**config.mk**
```make
export PLATFORM = asap7
export DESIGN_NAME = wptr_flag_ctrl
export DESIGN_NICKNAME = d
export VERILOG_FILES = /design/src/rtl/wptr_flag_ctrl.sv
export SDC_FILE = /design/constraint.sdc
export NUM_CORES = 1
export LEC_CHECK = 0
export BUFFER_PORTS_ARGS = -buffer_cell BUFx3_ASAP7_75t_R
export CAP_MARGIN = 20
export CORE_MARGIN = 1.5
export CORE_UTILIZATION = 57
export CORNER = BC
export CTS_CLUSTER_SIZE = 24
export DETAILED_ROUTE_END_ITERATION = 8
export PLACE_DENSITY = 0.79
export RECOVER_POWER = 25
export SETUP_SLACK_MARGIN = 40.0
export SYNTH_ARGS = -nofsm -noshare
export SYNTH_HDL_FRONTEND = slang
export SYNTH_SLANG_ARGS = --single-unit
```
**constraint.sdc**
```tcl
# times in ps, capacitances in fF
create_clock -name clk -period 620 [get_ports clk]
set_input_delay 31 -clock clk [delete_from_list [all_inputs] [get_ports clk]]
set_output_delay 31 -clock clk [all_outputs]
set_load 5 [all_outputs]
```
**src/rtl/wptr_flag_ctrl.sv**
```systemverilog
// Write-side pointer and flag controller for a dual-clock FIFO.
// Keeps the binary and Gray write pointers and brings the read-side Gray
// pointer into this clock domain through a SYNC_STAGES-deep flop chain.
// From these it produces full, almost_full and free_cnt as registered flags.
// Optional macro WPTR_OVF_ERR_EN adds a sticky overflow error flag
// (ovf_err) with its clear input (ovf_clr).
module wptr_flag_ctrl #(
  parameter int ADDR_WIDTH  = 9,
  parameter int SYNC_STAGES = 2
) (
  input  logic                  clk,
  input  logic                  w_rst,
  input  logic                  w_en,
  input  logic [ADDR_WIDTH:0]   af_thresh,
  input  logic [ADDR_WIDTH:0]   Gray_rptr,
`ifdef WPTR_OVF_ERR_EN
  input  logic                  ovf_clr,
  output logic                  ovf_err,
`endif
  output logic                  w_ack,
  output logic [ADDR_WIDTH-1:0] w_addr,
  output logic [ADDR_WIDTH:0]   binary_wptr,
  output logic [ADDR_WIDTH:0]   gray_wptr,
  output logic                  full,
  output logic                  almost_full,
  output logic [ADDR_WIDTH:0]   free_cnt
);

  localparam int PW = ADDR_WIDTH + 1;
  localparam logic [PW-1:0] DEPTH_W = PW'(1 << ADDR_WIDTH);

  logic [SYNC_STAGES-1:0][PW-1:0] sync_q;
  logic [PW-1:0] rptr_sync;
  logic [PW-1:0] rptr_bin;

  logic [PW-1:0] bin_q;
  logic [PW-1:0] gray_q;
  logic          full_q;
  logic          af_q;
  logic [PW-1:0] free_q;

  logic [PW-1:0] wptr_nxt;
  logic [PW-1:0] used_nxt;
  logic [PW-1:0] free_d;
  logic          full_d;
  logic          af_d;

  // Read-pointer synchronizer chain; stage 0 samples the asynchronous input.
  always_ff @(posedge clk) begin
    if (w_rst) begin
      sync_q <= '0;
    end else begin
      sync_q[0] <= Gray_rptr;
      for (int i = 1; i < SYNC_STAGES; i++) begin
        sync_q[i] <= sync_q[i-1];
      end
    end
  end

  assign rptr_sync = sync_q[SYNC_STAGES-1];

  // Gray-to-binary: each binary bit is the XOR of all Gray bits at or above it.
  generate
    for (genvar gi = 0; gi < PW; gi++) begin : g_g2b
      assign rptr_bin[gi] = ^rptr_sync[PW-1:gi];
    end
  endgenerate

  // A write is accepted only when there is room and reset is not active.
  assign w_ack = w_en & ~full_q & ~w_rst;

  // Next pointer and flags; flags look ahead to the post-write pointer so
  // the write that takes the last slot raises full on the same edge.
  always_comb begin
    wptr_nxt = bin_q + {{ADDR_WIDTH{1'b0}}, w_ack};
    used_nxt = wptr_nxt - rptr_bin;
    free_d   = DEPTH_W - used_nxt;
    full_d   = (used_nxt == DEPTH_W);
    af_d     = (free_d <= af_thresh);
  end

  // Pointer and flag registers.
  always_ff @(posedge clk) begin
    if (w_rst) begin
      bin_q  <= '0;
      gray_q <= '0;
      full_q <= 1'b0;
      af_q   <= (DEPTH_W <= af_thresh);
      free_q <= DEPTH_W;
    end else begin
      bin_q  <= wptr_nxt;
      gray_q <= wptr_nxt ^ (wptr_nxt >> 1);
      full_q <= full_d;
      af_q   <= af_d;
      free_q <= free_d;
    end
  end

`ifdef WPTR_OVF_ERR_EN
  logic ovf_q;

  // Sticky overflow flag: a dropped request sets it and beats a same-cycle clear.
  always_ff @(posedge clk) begin
    if (w_rst) begin
      ovf_q <= 1'b0;
    end else if (w_en && full_q) begin
      ovf_q <= 1'b1;
    end else if (ovf_clr) begin
      ovf_q <= 1'b0;
    end
  end

  assign ovf_err = ovf_q;
`endif

  assign w_addr      = bin_q[ADDR_WIDTH-1:0];
  assign binary_wptr = bin_q;
  assign gray_wptr   = gray_q;
  assign full        = full_q;
  assign almost_full = af_q;
  assign free_cnt    = free_q;

endmodule

```
; Yosys cells after proc, flatten, opt, wreduce, memory -nomap -nowiden
; Index checks and enable logic that the tools add are counted.
[totals]
elab_cells = 28
out_inout_bits = 42
in_bits = 23
reg_bits = 52
[classes]
eq_ne = 1
magnitude_cmp = 2
n_reduce_logical = 9
n_bitwise = 5
n_mux = 1
n_addsub = 3
[ops]
columns = operator, n
row1 = adder 10 x 1 -> 10 bit, 1
row2 = "equality test 10 bit, second input constant", 1
row3 = less-or-equal comparator 10 bit, 1
row4 = "less-or-equal comparator 10 bit, first input constant", 1
row5 = XOR reduction 10 bit, 1
row6 = subtractor 10 bit, 1
row7 = "subtractor 10 bit, first input constant", 1
row8 = XOR 10 x 9 -> 10 bit, 1
row9 = XOR reduction 9 bit, 1
row10 = XOR reduction 8 bit, 1
row11 = XOR reduction 7 bit, 1
row12 = XOR reduction 6 bit, 1
row13 = XOR reduction 5 bit, 1
row14 = XOR reduction 4 bit, 1
row15 = XOR reduction 3 bit, 1
row16 = bitwise AND 1 bit, 2
row17 = inverter 1 bit, 2
row18 = XOR reduction 2 bit, 1
row19 = two-way mux 1 bit, 1

; Logic depth before layout (Yosys ltp)
; Gate-level depths: netlist of the first run.
[logic_depth]
ltp_word = 8
mapped_depth = 18
ltp_nobuf = 16

; Worst setup path after synthesis of the first run
; OpenSTA, ideal clock, no wires.
[synth_path]
path_type = reg2reg
from = reg sync_q (netlist bit rptr_sync[9])
to = reg af_q (netlist: almost_full)
n_path_buf = 1
path_slack_ps = 161.5
arrival_time_ps = 451.6
setup_ps = 6.9
path_stages_with_launch = 18
t_required_ps = 613.1
synth_period_minus_slack_ps = 458.5
cell_sequence = DFFHQNx1 > XNOR2x2 > XNOR2x1 > XNOR2x2 > XNOR2x2 > OA21x2 > BUFx2 > FAx1 > XNOR2x2 > XOR2x2 > AOI211x1 > OA211x2 > OA21x2 > AND3x2 > OR2x2 > MAJx2 > AO221x1 > OA21x2
[synth_between]
elab_chain_len = 5
word_cells_on_any_way = 13
cone_classes = add/sub (2) / order compare (1) / mux (1) / reduce/logical (9)
[synth_rtl]
columns = element, line_no
row1 = from (decl), 32  ; logic [SYNC_STAGES-1:0][PW-1:0] sync_q;
row2 = "from (signal, indexed assignment)", 55  ; sync_q[i] <= sync_q[i-1];
row3 = XOR reduction 10 bit (tied with other cells), 65  ; assign rptr_bin[gi] = ^rptr_sync[PW-1:gi];
row4 = subtractor 10 bit (*), 76  ; used_nxt = wptr_nxt - rptr_bin;
row5 = subtractor 10 bit (*), 77  ; free_d = DEPTH_W - used_nxt;
row6 = less-or-equal comparator 10 bit (*), 79  ; af_d = (free_d <= af_thresh);
row7 = two-way mux 1 bit (*), 84  ; if (w_rst) begin
row8 = to (signal assigned), 88  ; af_q <= (DEPTH_W <= af_thresh);
row9 = to (decl), 39  ; logic af_q;
; Mark *: on every way between the ends. The rest lies on a longest branch, timed or not.
; A chain may end at the register's enable or synchronous reset.

; Worst setup path in the final report of the first run
[layout_path]
from = in w_rst
to = reg af_q (netlist: almost_full)
[layout_between]
elab_chain_len = 7
[layout_rtl]
columns = element, line_no
row1 = from (decl), 12  ; input logic w_rst,
row2 = inverter 1 bit, 70  ; assign w_ack = w_en & ~full_q & ~w_rst;
row3 = bitwise AND 1 bit, 70
row4 = adder 10 x 1 -> 10 bit, 75  ; wptr_nxt = bin_q + {{ADDR_WIDTH{1'b0}}, w_ack};
row5 = named net wptr_nxt[2], 42  ; logic [PW-1:0] wptr_nxt;
row6 = subtractor 10 bit, 76
row7 = subtractor 10 bit, 77
row8 = less-or-equal comparator 10 bit, 79
row9 = two-way mux 1 bit, 84
; The timed path passes the listed nets, and every way through them passes these cells.

==> results of run 1 <==
==> registers in the layout (all words and copies together), names as in the netlist <==
name and cells:
free_cnt 10, sync_q 10, full 1, almost_full 1
binary_wptr 10, rptr_sync 10, gray_wptr 9
==> Yosys cell counts, drive strengths merged, types with 2 or more instances <==
| cell type | instances | area [um^2] |
|---|---|---|
| OR5 | 2 | 0.233 |
| AOI21 | 8 | 0.933 |
| AND2 | 33 | 2.89 |
| INV | 40 | 1.76 |
| OA21 | 19 | 1.94 |
| AOI211 | 5 | 0.875 |
| OA211 | 7 | 0.816 |
| OA31 | 2 | 0.437 |
| XNOR2 | 47 | 7.60 |
| AND4 | 3 | 0.306 |
| DFFHQN | 51 | 14.9 |
| NOR2 | 25 | 2.19 |
| AO211 | 3 | 0.700 |
| NAND3 | 6 | 0.962 |
| MAJ | 3 | 0.394 |
| AND5 | 2 | 0.233 |
| AOI22 | 2 | 0.292 |
| AO31 | 5 | 1.17 |
| AND3 | 20 | 1.76 |
| BUF | 20 | 1.47 |
| OR3 | 16 | 1.40 |
| AO21 | 16 | 1.41 |
| NAND2 | 10 | 0.933 |
| OAI21 | 4 | 0.467 |
| OR4 | 7 | 0.714 |
| OR2 | 10 | 0.875 |
| XOR2 | 6 | 0.962 |
==> final cells by class <==
| type | count | area [um^2] |
|---|---|---|
| Fill cell | 453 | 27.9 |
| Timing Repair Buffer | 74 | 6.28 |
| Sequential cell | 51 | 14.9 |
| Tap cell | 68 | 1.98 |
| Inverter | 40 | 1.75 |
| Clock inverter | 2 | 0.248 |
| Multi-Input combinational cell | 267 | 31.4 |
| Clock buffer | 6 | 0.802 |
==> where the power goes <==
part / switching [uW] / internal (uW)
sequential: 3.79 / 138
combinational: 103 / 104
clock: 47.7 / 36.9
total: 154 / 279
==> layer usage <==
metal  global-route usage [%]  routed length (um)
M7                          0                   0
M5                       1.73                  29
M3                       14.2                 423
M4                       2.74                  86
M2                       14.0                 300
M6                          0                   0
==> kinds of logic after synthesis <==
kind of cell / count (synthesis) / share of synthesized area (%)
xor gates and xnor gates: 53 / 17.3
AOI/OAI and AO/OA: 75 / 19.4
adders and majority gates: 4 / 1.21
buffers and inverters: 60 / 6.54
DFF: 51 / 30.0
and+or+nand+nor: 135 / 25.6
==> worst paths after layout <==
| path | slack [ps] | cells past startpoint | start | endpoint |
|---|---|---|---|---|
| worst min register to register | 30 | 1 | sync_q[8] | rptr_sync[8] |
| worst min-delay path | 4 | 3 | Gray_rptr[0] | sync_q[0] |
| worst max register to register | 147 | 16 | rptr_sync[9] | almost_full |
| worst max-delay path | 114 | 15 | w_rst | almost_full |
==> stage by stage <==
stage / power [uW] / util, %
6_report: 433 / 67.2
3_5_place_dp: 353 / 65.2
2_1_floorplan: 325 / -
3_3_place_gp: 350 / 65.2
4_1_cts: 435 / 67.3
5_1_grt: 445 / 67.2
==> worst max-delay path, cell delays in order <==
cell      delay [ps]
BUFx2             36
INVx1            101
AND5x1            68
NOR2x1            32
FAx1              32
XNOR2x2           32
XOR2x2            27
AOI211x1          18
AND4x1            28
OA21x2            27
AND5x1            33
XNOR2x2           28
NAND2x2            9
AOI22x1           14
OA21x2            17
==> layout by cell type, fill, tap and decap left out, types with 2 or more instances in the layout <==
| cell | Yosys | final |
|---|---|---|
| AND2x2 | 33 | 33 |
| AND3x1 | 19 | 19 |
| AND4x1 | 3 | 3 |
| AND5x1 | 2 | 2 |
| AO211x2 | 3 | 3 |
| AO21x1 | 15 | 15 |
| AO31x2 | 5 | 5 |
| AOI211x1 | 5 | 5 |
| AOI21x1 | 8 | 8 |
| AOI22x1 | 2 | 2 |
| BUFx2 | 19 | 18 |
| BUFx3 | 1 | 61 |
| DFFHQNx1 | 51 | 51 |
| INVx1 | 39 | 40 |
| MAJx2 | 3 | 3 |
| NAND2x1 | 9 | 9 |
| NAND3x1 | 6 | 6 |
| NOR2x1 | 25 | 25 |
| OA211x2 | 7 | 7 |
| OA21x2 | 19 | 19 |
| OA31x2 | 2 | 2 |
| OAI21x1 | 4 | 4 |
| OR2x2 | 10 | 10 |
| OR3x1 | 16 | 16 |
| OR4x1 | 7 | 7 |
| OR5x1 | 2 | 2 |
| XNOR2x1 | 4 | 4 |
| XNOR2x2 | 43 | 43 |
| XOR2x2 | 6 | 6 |
==> metrics.txt, run 1 <==
status complete, no violations; prevailing post-synth register cell DFFHQNx1; Vert. Die Dim 12.3 um; # hold bufs at CTS 10; global route total overflow 0; worst hold slack 3.86 ps; Total GRT Usage 6.73%; Fmax achieved 1970 MHz; endpoints failing hold 0; Core Box Area 85.3 um^2; synthesis warning total 1; Finished Layout Cells 508; clk root buf BUFx2; CP Launch Type primary input; synthesized cell area 49.5 um^2; PD cells 7550 nW/um^2; dpl cell area 55.6 um^2; Post-CTS Repair Setup Buffers 0; Detail Placement HPWL 676 um; CP Capture Type flop; Routed Antenna Nets 0; RSZ-0062 raised after global routing false; Leak Pwr 0.0401 uW; Via Count 3,293; CTS clock-pin slew for the worst setup and hold paths 41 ps; DRC Markers 0; share of cells above drive strength 1 49.1%; worst slack at placement 124 ps; total die area 152 um^2; Clock Latency Late Sink 46 ps; Hold WC Path Type primary input to flop; cts repair resizes 0; min setup slack post-route 114 ps; first-pass GRT wire length 1360 um; CTS tree done; peak fanout along the critical path 37; final worst path period share 81.7%; Initial DRC Count 87; crit path kind primary input to flop; global placement routability congestion 0.544; Setup Skew 6.16 ps; CP required 655 ps; Final min period 506 ps; vias per inst 6.48; # clock sinks 51; Num CTS Buffers 5; Final Max Tran Viols 0; mean routed wirelength per cell 1.65 um; Placed Cells 490; largest net degree at the start of global routing 38; Yosys reg bits 51; Core Rows 34; area grow syn2layout 15.8%; port bufs 64; clk buf depth 2; register area share after synthesis 30.0%; post-synthesis cell count 378; post-route cell area 57.3 um^2; Max H-tree Level 2; final wirelength 839 um; vias in the first global route 3,085; syn_area_per_cell 0.131 um^2; syn_nets 402; Max Cap Violations 0; relative slew slack 38.9%; die extent in x 12.3 um; maximum VDD drop 2.40 mV; # nets final 463; Async S/R FF share, synth 0%; Initial Utilization 58.1%; Yosys cell types 39; io pins 65; actual slew at the worst max-slew pin 195 ps; Pre-antenna DRT Iters 4; crit path DAT 542 ps; Final Setup Violations 0; final setup TNS 0 ps; ant diodes 0
Power figures use the tool's default switching activity.
==> run 2: changes to the inputs <==
--- a/config.mk
+++ b/config.mk
@@ -5,14 +5,15 @@
 export SDC_FILE = /design/constraint.sdc
 export NUM_CORES = 1
 export LEC_CHECK = 0
+export ABC_AREA = 1
 export BUFFER_PORTS_ARGS = -buffer_cell BUFx3_ASAP7_75t_R
 export CAP_MARGIN = 20
 export CORE_MARGIN = 1.5
-export CORE_UTILIZATION = 57
+export CORE_UTILIZATION = 52
 export CORNER = BC
 export CTS_CLUSTER_SIZE = 24
 export DETAILED_ROUTE_END_ITERATION = 8
-export PLACE_DENSITY = 0.79
+export PLACE_DENSITY = 0.75
 export RECOVER_POWER = 25
 export SETUP_SLACK_MARGIN = 40.0
 export SYNTH_ARGS = -nofsm -noshare
==> constraint.sdc (replaced) <==
# times in ps, capacitances in fF
create_clock -name clk -period 465 [get_ports clk]
set_input_delay 23.25 -clock clk [delete_from_list [all_inputs] [get_ports clk]]
set_output_delay 23.25 -clock clk [all_outputs]
set_load 5 [all_outputs]
==> metrics.txt, run 2 <==
Core Box Area 101 um^2; global placement routability congestion 0.610; reg-to-reg critical path startpoint rptr_sync[9]; ant diodes 0; switching share of total power 39.8%; Reg2Reg Depth 18; grt M2 use 13.1%; CTS clock-pin slew for the worst setup and hold paths 39 ps; io pins 65; Seq pwr share 30.6%; CTS tree done; Initial DRC Count 56; actual slew at the worst max-slew pin 177 ps; Async S/R FF share, synth 0%; Num CTS Buffers 5; largest cells by area after synthesis DFFHQNx1 (28%), NOR2x1 (9.9%), XOR2x2 (8.3%); P_int 370 uW; PD cells 9270 nW/um^2; Critical-path top delay cell DFFHQNx2; crit-path leading delay family simple AND/OR/NAND/NOR gates; FF-to-FF setup slack 51 ps; # nets final 577; prevailing post-synth register cell DFFHQNx1; grt peak-use layer M3; mean routed wirelength per cell 1.52 um; crit path kind flop to flop; vias in the first global route 3,545; endpoints failing hold 0; Via Count 3,616; post-synth top area share 27.6%; final wirelength 955 um; GR M4 Demand/Resource 1.82%; port bufs 64; # fillers 556; Max H-tree Level 2; xor/xnor share of the synthesized area 11.4%; crit path to almost_full; reg2reg end almost_full; Max Cap Violations 0; Logic pwr share 52.2%; CP Launch Type flop; share of cells above drive strength 1 41.0%; status complete, no violations; leading area contributor after synthesis DFFHQNx1; worst hold slack 9.28 ps; area grow syn2layout 23.4%; CP peak stage delay 55 ps; Total GRT Usage 6.71%; Clk pwr share 17.3%; post-synthesis cell count 446; synthesized-area fraction occupied by adder cells 1.11%; crit path DAT 448 ps; DRC Markers 0; Layout Utilization 65.5%; total die area 174 um^2; Detail Placement HPWL 771 um; area fraction in compound gates after synthesis 19.2%; syn_area_per_cell 0.121 um^2; count leader, synth INVx1; Cell Chain, Critical Path XOR2x2 > NAND2x2 > AOI21x1 > OAI21x1 > AOI21x1 > OAI21x1 > FAx1 > BUFx3 > NAND3x1 > NOR2x1 > OAI21x1 > NOR2x1 > NAND3x1 > XOR2x2 > NOR2x1 > AOI21x1 > OAI21x1 > NAND2x2; Yosys cell types 27; Clock Latency Late Sink 45 ps; Leak Pwr 0.0448 uW; vias per inst 5.76; Pre-antenna DRT Iters 3; Hold WC Path Type primary input to flop; Critical Path Stages 18; CP Capture Type flop; # clock sinks 51; syn_nets 470; commonest cells after routing, fill and taps aside BUFx3 (79), INVx1 (69), NOR2x1 (59); GR Layer Usage M3 15.7%; clk root buf BUFx2; Routed Antenna Nets 0; synthesis warning total 1; Fmax achieved 2420 MHz; final worst path period share 89.0%; critical path's most frequent cell OAI21x1; global route total overflow 0; sw power 245 uW; commonest non-fill, non-tap cell in the layout BUFx3; Final Setup Violations 0; Initial Utilization 53.1%; Core Rows 37; relative slew slack 44.5%; Worst setup startpoint rptr_sync[9]; synth cell count leaders INVx1 (72), NOR2x1 (61), DFFHQNx1 (51), AOI21x1 (38), OAI21x1 (37); CP required 500 ps; first-pass GRT wire length 1580 um; register area share after synthesis 27.6%; Setup Skew 5.51 ps; maximum VDD drop 4.04 mV; RSZ-0062 raised after global routing true; synthesized cell area 53.8 um^2; final setup TNS 0 ps; largest net degree at the start of global routing 35; crit path buf inv count 1; Final min period 414 ps; peak fanout along the critical path 5; clk buf depth 2; Yosys reg bits 51; largest family of logic cells by synthesized area simple AND/OR/NAND/NOR gates; Vert. Die Dim 13.2 um; Simple-Gate Fraction of Synth Area 31.6%; Final Max Tran Viols 0; die extent in x 13.2 um
[run 2: cell types whose count changed in the layout (fill, tap and decap cells not counted), moves of 11 or more]
cell     delta
XOR2x2     +22
BUFx2      +23
OA21x2     -13
NAND2x1    +20
INVx1      +29
NAND3x1    +12
XNOR2x2    -36
NOR2x1     +34
OR3x1      -16
AOI21x1    +30
NAND2x2    +14
OAI21x1    +33
AND3x1     -11
BUFx3      +18
[run 2: layout make-up]
cell class	instances	area, um^2	area share [%]
Timing Repair Buffer	117	9.90	14.9
Sequential cell	51	14.9	22.5
Clock inverter	1	0.117	0.176
Inverter	76	3.47	5.23
Multi-Input combinational cell	302	34.9	52.6
Tap cell	74	2.16	3.25
Clock buffer	7	0.875	1.32
[run 2: repair_timing]
| item | CTS | global route |
|---|---|---|
| hold endpoints to repair | 11 | 0 |
| endpoints found under the setup margin | 1 | 1 |
| pin swaps | 3 | 27 |
| setup buffers | 3 | 26 |
| cloned | 2 | 0 |
| hold buffers | 22 | 0 |
| gates resized for setup | 3 | 10 |
[run 2: worst min path at each step]
stage                 start      endpoint  slack, ps  cells after the start
2_1_floorplan  Gray_rptr[0]     sync_q[0]         25                      1
3_3_place_gp      sync_q[8]  rptr_sync[8]         30                      1
3_5_place_dp      sync_q[8]  rptr_sync[8]         31                      1
4_1_cts        Gray_rptr[8]     sync_q[8]          8                      4
5_1_grt        Gray_rptr[8]     sync_q[8]          7                      4
6_report       Gray_rptr[9]     sync_q[9]          9                      4
[run 2: logic make-up after synthesis]
group,after synthesis
compound gates,92
xor+xnor,38
fa+ha+maj,4
simple gates,166
flops,51
buf+inv,95
[run 2: tightest hold or removal path: stages]
cell	delay [ps]
BUFx2	11
BUFx3	11
BUFx2	12
AND2x2	13
[run 2: per-layer routing]
layer  wire, um  vias up
M1            -     1577
M2          346     1877
M3          539      117
M4           43       45
M5           25        0
M6            0        0
M7            0        -
[run 2: stage by stage]
stage	std cells	setup slack [ps]	power, uW	instance area (um^2)
6_report	628	51.3	615	66.4
3_3_place_gp	567	43.6	485	60.4
4_1_cts	602	42.5	597	63.7
2_1_floorplan	446	34.8	447	53.9
5_1_grt	628	34.4	636	66.4
3_5_place_dp	567	37.7	489	60.4
[run 2: power by group through the flow]
stage	Sequential [uW]	Clock, uW	Combinational [uW]
detailed placement	194	0	295
global route	189	112	335
floorplan	194	0	254
CTS	189	108	301
finish	188	106	321
global placement	194	0	291
==> run 3: changes to the inputs <==
--- a/config.mk
+++ b/config.mk
@@ -16,6 +16,7 @@
 export PLACE_DENSITY = 0.75
 export RECOVER_POWER = 25
 export SETUP_SLACK_MARGIN = 40.0
+export SLEW_MARGIN = 15
 export SYNTH_ARGS = -nofsm -noshare
 export SYNTH_HDL_FRONTEND = slang
 export SYNTH_SLANG_ARGS = --single-unit
==> constraint.sdc (replaced) <==
# times in ps, capacitances in fF
create_clock -name clk -period 465 [get_ports clk]
set_input_delay 93 -clock clk [delete_from_list [all_inputs] [get_ports clk]]
set_output_delay 93 -clock clk [all_outputs]
set_load 5 [all_outputs]
==> metrics.txt, run 3 (synthesis gave the netlist of run 2 again) <==
vias per inst 5.94; io pins 65; Hold Path Cell Cnt 1; commonest non-fill, non-tap cell in the layout BUFx3; largest net degree at the start of global routing 35; # clock sinks 51; global placement routability congestion 0.565; vias in the first global route 3,421; Initial Utilization 53.1%; uppermost layer routed M5; Total GRT Usage 6.41%; crit path kind primary input to flop; relative slew slack 43.2%; crit path DAT 447 ps; clk root buf BUFx2; endpoints failing hold 0; actual slew at the worst max-slew pin 182 ps; CTS clock-pin slew for the worst setup and hold paths 37 ps; final wirelength 939 um; PD cells 9500 nW/um^2; Reg2Reg Depth 22; Final min period 413 ps; Max H-tree Level 2; Core Box Area 101 um^2; Via Count 3,636; Routed Antenna Nets 0; CP required 499 ps; clk buf depth 2; mean routed wirelength per cell 1.53 um; M4 wire length 57 um; Finished Layout Cells 612; Pre-antenna DRT Iters 3; CTS tree done; Clock Latency Late Sink 44 ps; port bufs 64; M2 wire length 337 um; RSZ-0062 raised after global routing false; # hold bufs at CTS 0; Placed Cells 568; final worst path period share 88.8%; peak fanout along the critical path 4; final setup TNS 0 ps; # nets final 561; die extent in x 13.2 um; Initial DRC Count 33; reg2reg end almost_full; first-pass GRT wire length 1520 um; Total Power 620 uW; Setup Skew 4.13 ps; Leak Pwr 0.0444 uW; CP Launch Type primary input; crit path to almost_full; CP Capture Type flop; commonest cells after routing, fill and taps aside BUFx3 (85), INVx1 (69), NOR2x1 (58); Detail Placement HPWL 762 um; global route total overflow 0; Final Setup Violations 0; maximum VDD drop 3.53 mV; reg-to-reg critical path startpoint rptr_sync[9]; Final Max Tran Viols 0; share of cells above drive strength 1 39.0%; DRC Markers 0; ant diodes 0; Hold WC Path Type flop to flop; M3 WL 519 um; Max Cap Violations 0; status complete, no violations; area grow syn2layout 21.2%; Worst setup startpoint w_en; total die area 174 um^2; FF-to-FF setup slack 53 ps; Num CTS Buffers 5; Fmax achieved 2420 MHz; Core Rows 37; Vert. Die Dim 13.2 um
-- run 3: cell type report --
type | count | area [um^2]
Sequential cell | 51 | 14.9
Fill cell | 538 | 36.2
Tap cell | 74 | 2.16
Clock buffer | 7 | 0.831
Multi-Input combinational cell | 301 | 34.8
Clock inverter | 1 | 0.117
Timing Repair Buffer | 102 | 8.97
Inverter | 76 | 3.47
-- run 3: metal layers --
metal  GRT usage [%]  up-vias
M1                 -     1546
M2              13.2     1907
M3              14.5      146
M4              1.71       37
M5              1.39        0
M6                 0        0
M7                 0        -
-- run 3: timing repair --
item / in CTS / in global routing
endpoints found under the hold margin: 0 / 0
gates cloned: 0 / 1
pin swaps: 2 / 28
endpoints found under the setup margin: 1 / 1
setup buffers: 3 / 32
gates resized for setup: 1 / 13
-- run 3: power breakdown --
group	leakage [uW]	internal, uW	switching, uW	total (uW)
sequential	0.00832	183	4.71	188
clock	0.000772	46.6	57.6	104
combinational	0.0353	144	184	327
total	0.0444	373	246	620
-- run 3: how the worst min path moves through the flow --
stage	from	endpoint
after CTS	sync_q[3]	rptr_sync[3]
after global placement	sync_q[8]	rptr_sync[8]
after global routing	sync_q[4]	rptr_sync[4]
after floorplan	sync_q[8]	rptr_sync[8]
after detailed placement	sync_q[8]	rptr_sync[8]
final	sync_q[4]	rptr_sync[4]
-- run 3: metrics by stage --
stage / hold WS [ps] / setup slack [ps] / utilization, % / instance area (um^2)
5_1_grt: 32.3 / 37.1 / 64.3 / 65.2
3_3_place_gp: 30.1 / 13.5 / 59.8 / 60.7
4_1_cts: 31.9 / 41.0 / 61.1 / 61.9
6_report: 31.5 / 52.1 / 64.3 / 65.2
3_5_place_dp: 31.2 / 7.24 / 59.8 / 60.7
2_1_floorplan: 29.9 / 17.2 / - / 54.3
-- run 3: critical path, cell delays in order --
cell and delay (ps):
BUFx3 11, NAND2x2 10, NOR3x1 22, NAND3x1 27, NOR2x1 23, NOR2x1 17
NOR2x1 19, NOR2x1 17, NOR2x1 19, INVx1 21, NOR3x1 22, OAI21x1 22
NOR2x1 19, NAND3x1 22, XOR2x2 34, NOR2x1 10, AOI21x1 11, OAI21x1 13
NAND2x2 8
